## src/rtl/pwm_pkg.sv

```systemverilog
`default_nettype none
// ============================================================================
// Module  : pwm_pkg
// Brief   : Shared register map constants and counter direction type for the
//           multi-channel PWM generator.
// Revision: 1.0 - initial release
// ============================================================================
package pwm_pkg;

    localparam int ADDR_PERIOD    = 0;
    localparam int ADDR_DUTY_BASE = 1;

    typedef enum logic {
        UP   = 1'b0,
        DOWN = 1'b1
    } dir_t;

endpackage
`default_nettype wire

```

## src/rtl/pwm_chan.sv

```systemverilog
`default_nettype none
// ============================================================================
// Module  : pwm_chan
// Brief   : One PWM channel: duty shadow/active registers, comparator and
//           registered output.
// Revision: 1.0 - initial release
// ============================================================================
module pwm_chan
    import pwm_pkg::*;
#(
    parameter int WIDTH = 8,
    parameter int AW    = 4,
    parameter int INDEX = 0
) (
    input  logic             clkin,
    input  logic             reset,
    input  logic             enable,
    input  logic             cs,
    input  logic [AW-1:0]    addr,
    input  logic [WIDTH-1:0] wdata,
    input  logic             load,
    input  logic [WIDTH-1:0] cnt,
    output logic             clkout
);

    localparam logic [AW-1:0] c_addr = AW'(ADDR_DUTY_BASE + INDEX);

    logic             w_sel;
    logic [WIDTH-1:0] r_duty_shd;
    logic [WIDTH-1:0] r_duty_act;

    assign w_sel = cs && (addr == c_addr);

    // Active register samples the pre-write shadow, so a write on the wrap
    // edge only becomes visible one period later.
    always_ff @(posedge clkin or negedge reset) begin
        if (!reset) begin
            r_duty_shd <= '0;
            r_duty_act <= '0;
            clkout     <= 1'b0;
        end else begin
            if (w_sel) begin
                r_duty_shd <= wdata;
            end
            if (load) begin
                r_duty_act <= r_duty_shd;
            end
            clkout <= enable && (cnt < r_duty_act);
        end
    end

endmodule
`default_nettype wire

```

## src/rtl/pwm_multi.sv

```systemverilog
`default_nettype none
// ============================================================================
// Module  : pwm_multi
// Brief   : Multi-channel PWM generator with shared period counter and
//           glitch-free shadowed period/duty registers. Optional centre-aligned
//           counting is enabled by defining PWM_CENTER_ALIGN_EN.
// Revision: 1.0 - initial release
// ============================================================================
module pwm_multi
    import pwm_pkg::*;
#(
    parameter int WIDTH    = 8,
    parameter int CHANNELS = 4,
    parameter int AW       = 4
) (
    input  logic                clkin,
    input  logic                reset,
    input  logic                enable,
`ifdef PWM_CENTER_ALIGN_EN
    input  logic                center,
`endif
    input  logic                cs,
    input  logic [AW-1:0]       addr,
    input  logic [WIDTH-1:0]    wdata,
    output logic [CHANNELS-1:0] clkout,
    output logic                period_tick
);

    logic [WIDTH-1:0] r_cnt;
    logic [WIDTH-1:0] w_cnt_nxt;
    logic [WIDTH-1:0] r_period_shd;
    logic [WIDTH-1:0] r_period_act;
    logic             w_wrap;
    logic             w_load;
    logic             w_period_wr;

    assign w_period_wr = cs && (addr == AW'(ADDR_PERIOD));
    // While stopped the active registers follow their shadows every cycle.
    assign w_load      = w_wrap || !enable;

`ifdef PWM_CENTER_ALIGN_EN
    logic r_center;
    dir_t r_dir;
    dir_t w_dir_nxt;
    logic w_center_mode;

    assign w_center_mode = r_center && (r_period_act != '0);
`endif

    always_comb begin
        w_cnt_nxt = r_cnt + WIDTH'(1);
        w_wrap    = 1'b0;
`ifdef PWM_CENTER_ALIGN_EN
        w_dir_nxt = r_dir;
`endif
        if (!enable) begin
            w_cnt_nxt = '0;
`ifdef PWM_CENTER_ALIGN_EN
            w_dir_nxt = UP;
`endif
        end
`ifdef PWM_CENTER_ALIGN_EN
        // With a period of 1 the turning point and the wrap coincide at cnt=1.
        else if (w_center_mode) begin
            if ((r_cnt == WIDTH'(1)) && ((r_dir == DOWN) || (r_period_act == WIDTH'(1)))) begin
                w_wrap    = 1'b1;
                w_cnt_nxt = '0;
                w_dir_nxt = UP;
            end else if ((r_dir == DOWN) || (r_cnt == r_period_act)) begin
                w_cnt_nxt = r_cnt - WIDTH'(1);
                w_dir_nxt = DOWN;
            end
        end
`endif
        else if (r_cnt == r_period_act) begin
            w_wrap    = 1'b1;
            w_cnt_nxt = '0;
        end
    end

    always_ff @(posedge clkin or negedge reset) begin
        if (!reset) begin
            r_cnt        <= '0;
            r_period_shd <= '0;
            r_period_act <= '0;
            period_tick  <= 1'b0;
        end else begin
            r_cnt <= w_cnt_nxt;
            if (w_period_wr) begin
                r_period_shd <= wdata;
            end
            if (w_load) begin
                r_period_act <= r_period_shd;
            end
            period_tick <= w_wrap;
        end
    end

`ifdef PWM_CENTER_ALIGN_EN
    always_ff @(posedge clkin or negedge reset) begin
        if (!reset) begin
            r_dir    <= UP;
            r_center <= 1'b0;
        end else begin
            r_dir <= w_dir_nxt;
            if (w_load) begin
                r_center <= center;
            end
        end
    end
`endif

    for (genvar gi = 0; gi < CHANNELS; gi++) begin : g_chan
        pwm_chan #(
            .WIDTH (WIDTH),
            .AW    (AW),
            .INDEX (gi)
        ) u_chan (
            .clkin  (clkin),
            .reset  (reset),
            .enable (enable),
            .cs     (cs),
            .addr   (addr),
            .wdata  (wdata),
            .load   (w_load),
            .cnt    (r_cnt),
            .clkout (clkout[gi])
        );
    end

endmodule
`default_nettype wire

```

## config.mk

```make
export PLATFORM = ihp-sg13g2
export DESIGN_NAME = pwm_multi
export DESIGN_NICKNAME = d
export VERILOG_FILES = /design/src/rtl/pwm_pkg.sv /design/src/rtl/pwm_chan.sv /design/src/rtl/pwm_multi.sv
export SDC_FILE = /design/constraint.sdc
export NUM_CORES = 1
export LEC_CHECK = 0
export BUFFER_PORTS_ARGS = -buffer_cell sg13g2_buf_4
export CORE_UTILIZATION = 64
export DETAILED_ROUTE_END_ITERATION = 7
export HOLD_SLACK_MARGIN = 0.1
export PLACE_DENSITY = 0.92
export SETUP_SLACK_MARGIN = 0.02
export SYNTH_ARGS = -nofsm -noshare
export SYNTH_HDL_FRONTEND = slang
export SYNTH_SLANG_ARGS = --single-unit
```

## constraint.sdc

```tcl
create_clock -name clkin -period 2 [get_ports clkin]
set_input_delay 0.4 -clock clkin [delete_from_list [all_inputs] [get_ports clkin]]
set_output_delay 0.4 -clock clkin [all_outputs]
set_load 0.005 [all_outputs]
```

== Yosys cells after proc, flatten, opt, wreduce, memory -nomap -nowiden ==
Index checks and enable logic that the tools add are counted.

* Add/subtract/negate cells: 1
* Order comparisons: 4
* Equality and inequality tests: 5
* Mux-type cells: 4
* Reductions and logical operators: 12

{| class="wikitable"
|+ Operator list
! operator !! number
|-
| 8-bit < comparator || 4
|-
| 8-bit 2-to-1 mux || 2
|-
| 1-bit logical AND || 9
|-
| 8-bit by 1-bit adder with 8-bit output (second input constant) || 1
|-
| 4-bit by 2-bit equality test with 1-bit output (second input constant) || 2
|-
| 8-bit equality test || 1
|-
| 4-bit by 1-bit equality test with 1-bit output (second input constant) || 1
|-
| 4-bit by 3-bit equality test with 1-bit output (second input constant) || 1
|-
| 4-bit logical NOT || 1
|-
| 1-bit 2-to-1 mux || 2
|-
| 1-bit logical NOT || 1
|-
| 1-bit logical OR || 1
|}

* Flip-flop bits (word level): 93
* Input port bits: 16
* Output and inout port bits: 5
* Word-level logic and storage cells: 42

== Longest topological paths before layout ==
Gate-level depths: netlist of the first run.

* Depth in word-level cells: 4
* Mapped depth: 8
* Depth with buffers taken out: 5

== Modules after synthesis ==
Synthesis of the first run repeated with hierarchy kept, for this count alone.

* Cells, all modules: 331
* Area, all modules: 7513.3 um^2

{| class="wikitable"
|+ Modules (own cells, without submodules)
! module !! instances !! cells an instance !! area an instance (um^2) !! sequential area each (um^2)
|-
| pwm_chan (g_chan[1].u_chan ...) || 2 || 63 || 1375.3 || 832.8
|-
| pwm_multi || 1 || 79 || 1992.2 || 1224.7
|-
| pwm_chan (g_chan[2].u_chan) || 1 || 61 || 1391.5 || 832.8
|-
| pwm_chan (g_chan[0].u_chan) || 1 || 65 || 1378.9 || 832.8
|}

== Worst setup path after synthesis of the first run ==
OpenSTA, ideal clock, no wires.

* Path kind: input-to-reg
* Start: input port addr[1]
* End: register r_period_shd[0]
* Library setup time: 0.122 ns
* Data arrival time: 1.079 ns
* Data required time: 1.878 ns
* Path slack: 0.800 ns
* Stages: 5
* Buffers on the path: 1
* Path through: nand2b_1 -> nor3_1 -> nor2b_1 -> buf_1 -> mux2_1

* Longest elaborated chain between the ends: 2

{| class="wikitable"
|+ Ends and longest elaborated chain
! what !! line !! text
|-
| from (decl) || pwm_multi.sv:23 || <nowiki>input logic [AW-1:0] addr,</nowiki>
|-
| 4-bit logical NOT || pwm_multi.sv:37 || <nowiki>assign w_period_wr = cs && (addr == AW'(ADDR_PERIOD));</nowiki>
|-
| 1-bit logical AND || pwm_multi.sv:37 ||
|-
| to (signal assigned) || pwm_multi.sv:90 || <nowiki>r_period_shd <= wdata;</nowiki>
|-
| to (decl) || pwm_multi.sv:31 || <nowiki>logic [WIDTH-1:0] r_period_shd;</nowiki>
|}

Every way passes these cells.
A chain may end at the register's enable or synchronous reset.

== Worst setup path after layout of the first run ==
* Start: register r_cnt[6]
* End: register g_chan[2].u_chan.r_duty_act[5]

* Longest elaborated chain between the ends: 4

{| class="wikitable"
|+ Ends and longest elaborated chain
! what !! line !! text
|-
| from (decl) || pwm_multi.sv:29 || <nowiki>logic [WIDTH-1:0] r_cnt;</nowiki>
|-
| from (signal assigned) || pwm_multi.sv:88 || <nowiki>r_cnt <= w_cnt_nxt;</nowiki>
|-
| 8-bit equality test || pwm_multi.sv:75 || <nowiki>else if (r_cnt == r_period_act) begin</nowiki>
|-
| 1-bit 2-to-1 mux || pwm_multi.sv:75 ||
|-
| 1-bit 2-to-1 mux || pwm_multi.sv:56 || <nowiki>if (!enable) begin</nowiki>
|-
| 1-bit logical OR || pwm_multi.sv:39 || <nowiki>assign w_load = w_wrap || !enable;</nowiki>
|-
| to (signal assigned) || pwm_chan.sv:46 || <nowiki>r_duty_act <= r_duty_shd;</nowiki>
|-
| to (decl) || pwm_chan.sv:30 || <nowiki>logic [WIDTH-1:0] r_duty_act;</nowiki>
|}

Every way passes these cells.

==> load_flow_metrics.sql, run 1 <==
INSERT INTO impl_metrics (metric_group, metric, value, unit) VALUES
('global_routing', 'globalRouteOverflowTotal', '0', ''),
('sta', 'worst_slew_pin_slew', '0.539', 'ns'),
('cells_and_area', 'finalCoreUtilization', '72.2', '%'),
('routing', 'wl_metal3', '5010', 'um'),
('routing', 'detailroute.wirelength.metal4', '455', 'um'),
('worst_setup_path', 'critPathSlowestCell', 'o21ai_1', ''),
('clocking', 'tritoncts', 'built', ''),
('routing', 'drt.antenna.violating_nets', '0', ''),
('run_status', 'failed_checks', 'fanout limit', ''),
('routing', 'detailed_route_wl', '11600', 'um'),
('routing', 'wirelength_metal2', '6140', 'um'),
('floorplan', 'effective_utilization_at_floorplan', '66.7', '%'),
('sta', 'grt_setup_unrepaired', 'no', ''),
('sta', 'setup_violations', '0', ''),
('cells_and_area', 'layout.cells.most_common', 'dfrbpq_1', ''),
('routing', 'drt_iter0_drcs', '191', ''),
('clocking', 'inserted_clock_buffers', '17', ''),
('clocking', 'postCtsResizedCells', '0', ''),
('sta', 'setup_slack', '0.447', 'ns'),
('pwr', 'design_power_total', '5090', 'uW'),
('worst_setup_path', 'path_delay_family', 'buffers and inverters', ''),
('global_routing', 'wire_length_of_the_first_global_routing_pass', '18900', 'um'),
('synthesis', 'ys_types', '24', ''),
('global_routing', 'grt_pass1_vias', '2752', ''),
('floorplan', 'nWellTaps', '0', ''),
('clocking', 'cts_htree_levels', '4', ''),
('routing', 'post_drt_via_cell_ratio', '6.64', ''),
('routing', 'num_vias', '2623', ''),
('worst_setup_path', 'cp.required', '2.22', 'ns'),
('pwr', 'pwr_density_cell', '611', 'nW/um^2'),
('clocking', 'clk_pin_slew', '0.04', 'ns'),
('pwr', 'p_leak', '0.271', 'uW'),
('clocking', 'cts.root.buffer_cell', 'buf_4', ''),
('synthesis', 'syn_area_per_cell', '22.8', 'um^2'),
('routing', 'drcViolationCount', '0', ''),
('synthesis', 'syn_area', '7690', 'um^2'),
('place', 'dpl.hpwl', '8570', 'um'),
('clocking', 'clock_sink_count', '93', ''),
('place', 'dpl_worst_slack', '0.419', 'ns'),
('sta', 'relSlewSlack', '78.5', '%'),
('cells_and_area', 'num_antenna_cells', '0', ''),
('place', 'place.gp.congestion', '0.483', ''),
('floorplan', 'fp.dieArea', '20900', 'um^2'),
('sta', 'drv_fanout', '1', ''),
('sta', 'finalHoldViolCount', '0', ''),
('clocking', 'post-cts-setup-buffers', '0', ''),
('cells_and_area', 'fillers', '420', ''),
('global_routing', 'grt_use_total', '8.09', '%'),
('synthesis', 'synth_warnings', '1', ''),
('synthesis', 'post-synth-top-area-cell', 'dfrbpq_1', ''),
('job', 'maxCapViolations', '0', ''),
('routing', 'firstDrtPassIters', '4', ''),
('worst_setup_path', 'worst_path_cell_trace', 'xnor2_1, nand4_1, o21ai_1, buf_8, buf_1, mux2_2', ''),
('place', 'dpl-instance-area', '7920', 'um^2'),
('place', 'io_buffers', '20', ''),
('worst_setup_path', 'cp-start-kind', 'register', ''),
('synthesis', 'synthTopCellsByArea', 'dfrbpq_1 (59%), mux2_1 (16%), o21ai_1 (2.8%), xnor2_1 (2.6%), nor2b_1 (2.6%)', ''),
('worst_setup_path', 'setup.worst_path.end_class', 'register', ''),
('sta', 'fin_tns_setup', '0', 'ns'),
('synthesis', 'synth.ff_latch_count', '93', ''),
('synthesis', 'syn_nets', '353', ''),
('sta', 'max_freq', '644', 'MHz'),
('global_routing', 'largest_net_degree_at_the_start_of_global_routing', '17', ''),
('floorplan', 'core_area', '11500', 'um^2'),
('clocking', 'insertion_delay', '0.34', 'ns'),
('cells_and_area', 'mostFrequentLayoutCells', 'dfrbpq_1 (93), mux2_1 (68), buf_1 (29), o21ai_1 (24)', ''),
('synthesis', 'synth_seq_area_share', '59.3', '%'),
('cells_and_area', 'syn_to_final_growth', '8.31', '%'),
('run_status', 'status', 'complete, but fails checks', ''),
('sta', 'min_period_over_period', '77.6', '%'),
('hold_path', 'hold_path.class', 'primary input to register', '');
==> cell families after synthesis <==
logic type             count (synthesis)  synth area share, %
XOR/XNOR                              15                 2.83
AO/OA/AOI/OAI                         44                 5.52
multiplexers                          73                 17.3
buffers and inverters                 29                 5.24
flip-flops                            93                 59.3
AND/OR/NAND/NOR                       83                 9.82
==> flip-flops by register name (all words and copies together) (netlist names) <==
name / flops
g_chan.u_chan.clkout: 4
g_chan.u_chan.r_duty_act: 32
g_chan.u_chan.r_duty_shd: 32
period_tick: 1
r_cnt: 8
r_period_act: 8
r_period_shd: 8
==> area by class of cell <==
type / instances / area [um^2] / share of cell area (%)
Clock buffer: 17 / 392 / 4.71
Clock inverter: 3 / 16.3 / 0.196
Inverter: 14 / 76.2 / 0.915
Multi-Input combinational cell: 215 / 2730 / 32.8
Sequential cell: 93 / 4560 / 54.7
Timing Repair Buffer: 53 / 557 / 6.69
==> worst paths after layout <==
path                                                startpoint                             end  slack (ns)  cells after the start
worst max-delay path                                  r_cnt[6]  g_chan[2].u_chan.r_duty_act[5]        0.45                      6
worst min-delay path                                    enable         g_chan[1].u_chan.clkout        0.22                      3
worst max register to register                        r_cnt[6]  g_chan[2].u_chan.r_duty_act[5]        0.45                      6
worst min register to register  g_chan[3].u_chan.r_duty_shd[7]  g_chan[3].u_chan.r_duty_act[7]        0.29                      2
max in group asynchronous                                reset         g_chan[0].u_chan.clkout        1.18                      4
min in group asynchronous                                reset  g_chan[0].u_chan.r_duty_shd[0]        0.27                      1
==> Yosys cell counts, drive strengths merged <==
cell    instances
a21oi          12
nand4           6
nor3            2
nand2b         13
nor4            5
a22oi           5
mux2           73
xor2            1
and4            1
dfrbpq         93
nand2          20
nor2b          22
nor2           11
nand3           2
xnor2          14
a221oi          3
inv            14
buf            15
o21ai          24
or2             1
==> per-stage QoR <==
step / hold WS, ns / instances
floorplan: 0.262 / 337
global placement: 0.274 / 375
detailed placement: 0.280 / 375
CTS: 0.215 / 395
global route: 0.203 / 395
finish: 0.220 / 395
==> report_power, final <==
part / internal (uW) / switching [uW] / total [uW]
Combinational: 415 / 279 / 694
Clock: 608 / 436 / 1040
Sequential: 3130 / 225 / 3350
==> worst register-to-register path, delay by kind of cell (launching register included) <==
| kind | cells | stage delay (ns) |
|---|---|---|
| compound gates | 1 | 0.28 |
| xor+xnor | 1 | 0.13 |
| buf+inv | 2 | 0.36 |
| flops | 1 | 0.26 |
| mux | 1 | 0.23 |
| simple gates | 1 | 0.18 |
==> layer usage <==
metal	up-vias	global-route usage, %
Metal5	-	0
Metal4	0	0.0873
Metal3	82	12.4
Metal2	1183	21.0
Metal1	1358	-
Note: power is estimated with default switching activity, not from simulation.
==> inputs of run 2 (changes only) <==
- CORE_UTILIZATION: 64 -> 54
- PLACE_DENSITY: 0.92 -> 0.83
- clock period: 2 -> 1.32 ns (I/O delays scaled with it)
==> run 2 against run 1 <==
  * The run still ends with fanout limit unresolved
  * Combinational power rose by 67%
  * Clock-buffer cell count unchanged
  * Non-clock buffer count rose by 22
  * Clock power rose by 51%
  * Via count is 4.3% higher
  * Design area up 5.1%
  * Register-to-register slack got worse by 0.38 ns
  * Clock skew about the same
  * Setup slack lost 0.38 ns
  * Die area up 14%
  * Critical endpoint unchanged
  * Largest cell class unchanged
==> load_flow_metrics.sql, run 2 (synthesis gave the netlist of run 1 again) <==
INSERT INTO impl_metrics (metric_group, metric, value, unit) VALUES
('routing', 'firstDrtPassIters', '4', ''),
('sta', 'timing.final.crit_period', '1.25', 'ns'),
('cells_and_area', 'num_antenna_cells', '0', ''),
('worst_setup_path', 'critPathSlowestCell', 'dfrbpq_1', ''),
('worst_setup_path', 'setup.worst_path.end_class', 'register', ''),
('sta', 'min_period_over_period', '94.6', '%'),
('worst_setup_path', 'cp-start-kind', 'register', ''),
('place', 'io_buffers', '20', ''),
('global_routing', 'grt_use_total', '6.98', '%'),
('sta', 'finalHoldViolCount', '0', ''),
('global_routing', 'globalRouteOverflowTotal', '0', ''),
('clocking', 'insertion_delay', '0.34', 'ns'),
('clocking', 'inserted_clock_buffers', '17', ''),
('floorplan', 'effective_utilization_at_floorplan', '55.1', '%'),
('worst_setup_path', 'max_stage_delay', '0.19', 'ns'),
('pwr', 'vdd.ir_drop.worst', '0.0110', 'V'),
('sta', 'final.setup_skew', '0.00415', 'ns'),
('routing', 'drt_iter0_drcs', '151', ''),
('global_routing', 'grt_pass1_vias', '2729', ''),
('sta', 'setup_slack', '0.0709', 'ns'),
('cells_and_area', 'mostFrequentLayoutCells', 'dfrbpq_1 (88), mux2_1 (68), buf_1 (29), buf_8 (27), buf_4 (25)', ''),
('cells_and_area', 'finalCoreUtilization', '62.8', '%'),
('cells_and_area', 'finish.net_count', '432', ''),
('place', 'placed_cells', '387', ''),
('worst_setup_path', 'setup.worst_path.class', 'register to register', ''),
('worst_setup_path', 'path_delay_family', 'buffers and inverters', ''),
('floorplan', 'fp-row-count', '31', ''),
('routing', 'drcViolationCount', '0', ''),
('sta', 'drv_slew', '0', ''),
('floorplan', 'fp.dieArea', '23800', 'um^2'),
('sta', 'setup_violations', '0', ''),
('worst_setup_path', 'cp_data_arrival_time', '1.47', 'ns'),
('floorplan', 'pin_count', '21', ''),
('floorplan', 'die_y', '154', 'um'),
('worst_setup_path', 'rrSetupSlack', '0.07', 'ns'),
('pwr', 'p_leak', '0.401', 'uW'),
('clocking', 'cts.root.buffer_cell', 'buf_4', ''),
('routing', 'num_vias', '2737', ''),
('cells_and_area', 'layout.cells.most_common', 'dfrbpq_1', ''),
('global_routing', 'antenna_found_initial', '0', ''),
('sta', 'drv_fanout', '1', ''),
('sta', 'relSlewSlack', '88.2', '%'),
('global_routing', 'largest_net_degree_at_the_start_of_global_routing', '17', ''),
('floorplan', 'nWellTaps', '0', ''),
('run_status', 'failed_checks', 'fanout limit', ''),
('run_status', 'status', 'complete, but fails checks', ''),
('sta', 'grt_setup_unrepaired', 'yes', ''),
('routing', 'wl_per_cell', '28.1', 'um'),
('routing', 'detailed_route_wl', '11700', 'um'),
('cells_and_area', 'multi_input_comb_area', '2730', 'um^2'),
('worst_setup_path', 'worst_path_cell_trace', 'xnor2_1, nand4_1, o21ai_1, buf_4, buf_8, buf_8, mux2_2', ''),
('cells_and_area', 'syn_to_final_growth', '13.9', '%'),
('place', 'dpl_worst_slack', '-0.170', 'ns'),
('clocking', 'cts_max_path_buffers', '2', ''),
('cells_and_area', 'fillers', '616', ''),
('sta', 'hold-worst-slack', '0.131', 'ns'),
('cells_and_area', 'layout.cells.non_filler', '417', ''),
('clocking', 'tritoncts', 'built', ''),
('routing', 'post_drt_via_cell_ratio', '6.56', ''),
('global_routing', 'wire_length_of_the_first_global_routing_pass', '18400', 'um'),
('worst_setup_path', 'timing.critical_path.fanout_max', '3', ''),
('clocking', 'clock_sink_count', '93', ''),
('pwr', 'pwr_density_cell', '892', 'nW/um^2'),
('cells_and_area', 'final_cell_area', '8760', 'um^2'),
('worst_setup_path', 'timing.critical_path.buf_inv', '3', ''),
('sta', 'max_freq', '801', 'MHz'),
('floorplan', 'core_area', '13900', 'um^2'),
('cells_and_area', 'share_of_post_route_cells_with_drive_strength_above_1', '17.5', '%'),
('worst_setup_path', 'cp.required', '1.54', 'ns'),
('place', 'dpl.hpwl', '8770', 'um'),
('cells_and_area', 'biggestRegsByFlops', 'g_chan.u_chan.r_duty_act: 32 flops, g_chan.u_chan.r_duty_shd: 32 flops', ''),
('cells_and_area', 'ff_latch_area', '4570', 'um^2'),
('clocking', 'clk_pin_slew', '0.03', 'ns'),
('floorplan', 'floorplan.die.width', '154', 'um'),
('sta', 'worst_slew_pin_slew', '0.295', 'ns'),
('hold_path', 'hold_path.class', 'primary input to register', ''),
('place', 'place.gp.congestion', '0.458', ''),
('routing', 'drt.antenna.violating_nets', '0', ''),
('worst_setup_path', 'cp_common_cell', 'buf_8', ''),
('job', 'maxCapViolations', '0', ''),
('clocking', 'cts_htree_levels', '4', ''),
('place', 'dpl-instance-area', '8100', 'um^2');
## run 2: changes by cell type in the layout (fill, tap and decap cells not counted)
cell	change
buf_8	+10
dlygate4sd3_1	+3
buf_4	+3
buf_2	+5
dfrbpq_1	-5
dfrbpq_2	+5
buf_16	+1
## run 2: routing by layer
metal   GRT usage [%]  up-vias  wire length (um)
Metal1              -     1407                 -
Metal2           17.3     1236              6140
Metal3           11.2       94              5160
Metal5              0        -                 0
Metal4         0.0959        0               414
## run 2: through the flow
stage / setup TNS (ns) / power, uW
global route: 0 / 8130
CTS: 0 / 7770
detailed placement: -1.23 / 6170
floorplan: 0 / 5830
global placement: 0 / 6110
finish: 0 / 7810
## run 2: where the power goes
part           internal (uW)  total, uW  switching (uW)
sequential              4750       5080             332
combinational            723       1160             436
clock                    921       1570             649
total                   6390       7810            1420
## run 2: final cells by class
cell class | count | share of cell area [%]
flip-flops and latches | 93 | 52.1
repair buffers | 75 | 11.1
multi-input cells | 215 | 31.2
clock inverters | 3 | 0.186
clock buffers | 17 | 4.48
inverters | 14 | 0.870
## run 2: what timing repair did
item / in CTS / in global routing
gates resized for setup: 10 / 14
pin swaps: 2 / 5
hold buffers: 0 / 3
setup endpoints to repair: 11 / 39
endpoints found under the hold margin: 0 / 5
setup buffers: 4 / 4
## run 2: path summary, 6_finish.rpt
check / start / endpoint / depth (start not counted)
worst max-delay path: r_cnt[1] / g_chan[2].u_chan.r_duty_act[5] / 7
max in group asynchronous: reset / g_chan[3].u_chan.r_duty_act[3] / 5
worst min-delay path: wdata[3] / g_chan[0].u_chan.r_duty_shd[3] / 2
worst max register to register: r_cnt[1] / g_chan[2].u_chan.r_duty_act[5] / 7
min in group asynchronous: reset / g_chan[2].u_chan.r_duty_act[7] / 1
worst min register to register: g_chan[0].u_chan.r_duty_shd[7] / g_chan[0].u_chan.r_duty_act[7] / 2
==> inputs of run 3 (changes only) <==
- CORE_UTILIZATION: 54 -> 40
- PLACE_DENSITY: 0.83 -> 0.65
==> run 3 against run 2 <==
  * Largest power group unchanged
  * Setup slack lost 0.025 ns
  * The flow still finishes with violations (fanout limit)
  * Total power shrank 0.24%
  * Maximum frequency shrank 2.0%
  * Critical path type unchanged
  * Non-clock buffer count grew 2
  * First-iteration DRC count shrank 30%
  * Sequential power is essentially flat
  * Sequential cell count is the same
  * Clock skew grew 0.00054 ns
  * Cell count grew 0.48%
==> load_flow_metrics.sql, run 3 (synthesis gave the netlist of run 1 again) <==
INSERT INTO impl_metrics (metric_group, metric, value, unit) VALUES
('cells_and_area', 'num_antenna_cells', '0', ''),
('pwr', 'power.share.switching', '18.4', '%'),
('worst_setup_path', 'timing.critical_path.fanout_max', '8', ''),
('global_routing', 'wire_length_of_the_first_global_routing_pass', '19600', 'um'),
('routing', 'firstDrtPassIters', '4', ''),
('floorplan', 'core_area', '18800', 'um^2'),
('global_routing', 'globalRouteOverflowTotal', '0', ''),
('sta', 'grt_setup_unrepaired', 'yes', ''),
('cells_and_area', 'share_of_post_route_cells_with_drive_strength_above_1', '17.4', '%'),
('worst_setup_path', 'timing.rr.end', 'g_chan[1].u_chan.r_duty_act[2]', ''),
('floorplan', 'nWellTaps', '0', ''),
('pwr', 'p_leak', '0.694', 'uW'),
('place', 'place.gp.congestion', '0.453', ''),
('floorplan', 'effective_utilization_at_floorplan', '40.9', '%'),
('clocking', 'inserted_clock_buffers', '17', ''),
('floorplan', 'pin_count', '21', ''),
('routing', 'num_vias', '2697', ''),
('sta', 'hold-worst-slack', '0.131', 'ns'),
('place', 'dpl.hpwl', '9440', 'um'),
('clocking', 'cts.root.buffer_cell', 'buf_4', ''),
('cells_and_area', 'finalCoreUtilization', '45.9', '%'),
('pwr', 'power_switching', '1430', 'uW'),
('place', 'io_buffers', '20', ''),
('sta', 'final.setup_skew', '0.00470', 'ns'),
('hold_path', 'hold_path.class', 'primary input to register', ''),
('sta', 'min_period_over_period', '96.6', '%'),
('clocking', 'cts_max_path_buffers', '2', ''),
('sta', 'worst_slew_pin_slew', '0.214', 'ns'),
('routing', 'detailed_route_wl', '12500', 'um'),
('routing', 'post_drt_via_cell_ratio', '6.44', ''),
('sta', 'fin_tns_setup', '0', 'ns'),
('pwr', 'pwr_density_cell', '903', 'nW/um^2'),
('place', 'dpl-instance-area', '8090', 'um^2'),
('global_routing', 'grt_use_total', '5.85', '%'),
('pwr', 'power_report.internal_total', '6360', 'uW'),
('routing', 'drt.antenna.violating_nets', '0', ''),
('pwr', 'vdd.ir_drop.worst', '0.0131', 'V'),
('sta', 'setup_violations', '0', ''),
('floorplan', 'die_y', '174', 'um'),
('pwr', 'combinationalPowerShare', '14.4', '%'),
('sta', 'drv_slew', '0', ''),
('cells_and_area', 'mostFrequentLayoutCells', 'dfrbpq_1 (88), mux2_1 (68), buf_1 (32), o21ai_1 (24)', ''),
('sta', 'timing.final.crit_period', '1.27', 'ns'),
('floorplan', 'fp.dieArea', '30200', 'um^2'),
('floorplan', 'fp-row-count', '36', ''),
('clocking', 'clk_pin_slew', '0.04', 'ns'),
('clocking', 'insertion_delay', '0.34', 'ns'),
('routing', 'drt_iter0_drcs', '106', ''),
('routing', 'wl_per_cell', '29.9', 'um'),
('worst_setup_path', 'worstRegToRegCells', '6', ''),
('worst_setup_path', 'cp_data_arrival_time', '1.50', 'ns'),
('worst_setup_path', 'rrSetupSlack', '0.05', 'ns'),
('cells_and_area', 'finish.net_count', '434', ''),
('cells_and_area', 'layout.cells.most_common', 'dfrbpq_1', ''),
('global_routing', 'largest_net_degree_at_the_start_of_global_routing', '17', ''),
('clocking', 'cts_htree_levels', '4', ''),
('hold_path', 'hold-path-cell-count', '2', ''),
('sta', 'relSlewSlack', '91.5', '%'),
('clocking', 'clock_sink_count', '93', ''),
('sta', 'finalHoldViolCount', '0', ''),
('cells_and_area', 'final_cell_area', '8630', 'um^2'),
('run_status', 'status', 'complete, but fails checks', ''),
('job', 'maxCapViolations', '0', ''),
('worst_setup_path', 'r2r_start', 'r_period_act[2]', ''),
('cells_and_area', 'biggestRegsByFlops', 'g_chan.u_chan.r_duty_act: 32 flops, g_chan.u_chan.r_duty_shd: 32 flops', ''),
('sta', 'drv_fanout', '1', ''),
('clocking', 'tritoncts', 'built', ''),
('pwr', 'pwr-share-seq', '65.1', '%'),
('floorplan', 'floorplan.die.width', '174', 'um'),
('sta', 'max_freq', '785', 'MHz'),
('worst_setup_path', 'setup.worst_path.end_class', 'register', ''),
('cells_and_area', 'syn_to_final_growth', '12.2', '%'),
('run_status', 'failed_checks', 'fanout limit', ''),
('worst_setup_path', 'crit_path_end', 'g_chan[1].u_chan.r_duty_act[2]', ''),
('worst_setup_path', 'cp-start-kind', 'register', ''),
('global_routing', 'grt_pass1_vias', '2830', ''),
('global_routing', 'antenna_found_initial', '0', ''),
('worst_setup_path', 'crit_path_start', 'r_period_act[2]', ''),
('routing', 'drcViolationCount', '0', ''),
('worst_setup_path', 'setup.worst_path.class', 'register to register', ''),
('pwr', 'proportion_of_power_drawn_by_the_clock_network', '20.5', '%'),
('worst_setup_path', 'cp.required', '1.54', 'ns');
-- run 3: changes by cell type in the layout (fill, tap and decap cells not counted), sizes merged --
cell         delta
dlygate4sd3     -1
buf             +3
-- run 3: what timing repair did --
item | 4_1_cts | 5_1_grt
setup buffers | 0 | 6
hold buffers | 1 | 1
hold endpoints to repair | 1 | 2
setup endpoints to repair | 0 | 43
gates resized for setup | 0 | 14
-- run 3: metrics by stage --
step	worst slack [ns]	std cells	power, uW
finish	0.0454	419	7790
global placement	0.0541	391	6150
floorplan	0.173	337	5830
detailed placement	0.0244	391	6180
CTS	0.0200	412	7770
global route	-0.0312	419	8100
-- run 3: worst min path at each step --
stage	start	endpoint	slack (ns)
global route	wdata[3]	g_chan[0].u_chan.r_duty_shd[3]	0.10
finish	wdata[4]	g_chan[3].u_chan.r_duty_shd[4]	0.13
CTS	wdata[4]	g_chan[3].u_chan.r_duty_shd[4]	0.12
detailed placement	g_chan[2].u_chan.r_duty_shd[7]	g_chan[2].u_chan.r_duty_act[7]	0.28
floorplan	g_chan[0].u_chan.r_duty_shd[6]	g_chan[0].u_chan.r_duty_act[6]	0.26
global placement	g_chan[2].u_chan.r_duty_shd[7]	g_chan[2].u_chan.r_duty_act[7]	0.28
-- run 3: worst max-delay path, cell delays in order (launching register included) --
cell and delay (ns):
dfrbpq_1 0.21, xnor2_1 0.11, nand4_1 0.16, o21ai_1 0.21
buf_1 0.12, buf_2 0.15, mux2_2 0.20
-- run 3: power groups by stage --
stage	clock network, uW	registers [uW]	logic (uW)
2_1_floorplan	0	4960	868
3_3_place_gp	0	5100	1050
3_5_place_dp	0	5110	1070
4_1_cts	1620	5070	1080
5_1_grt	1730	5140	1230
6_report	1600	5070	1120
-- run 3: final cells by class --
| cell class | instances | area [um^2] |
|---|---|---|
| repair buffers | 77 | 849 |
| fillers | 1071 | 10200 |
| clock inverters | 3 | 16.3 |
| inverters | 14 | 76.2 |
| flip-flops and latches | 93 | 4570 |
| multi-input cells | 215 | 2730 |
| clock buffers | 17 | 392 |
-- run 3: metal layers --
| metal | up-vias | part of all wire (%) | routed length (um) | global-route usage, % |
|---|---|---|---|---|
| Metal5 | - | 0 | 0 | 0 |
| Metal4 | 0 | 1.8 | 226 | 0 |
| Metal3 | 42 | 46 | 5740 | 9.63 |
| Metal2 | 1245 | 52 | 6540 | 14.3 |
| Metal1 | 1410 | - | - | - |
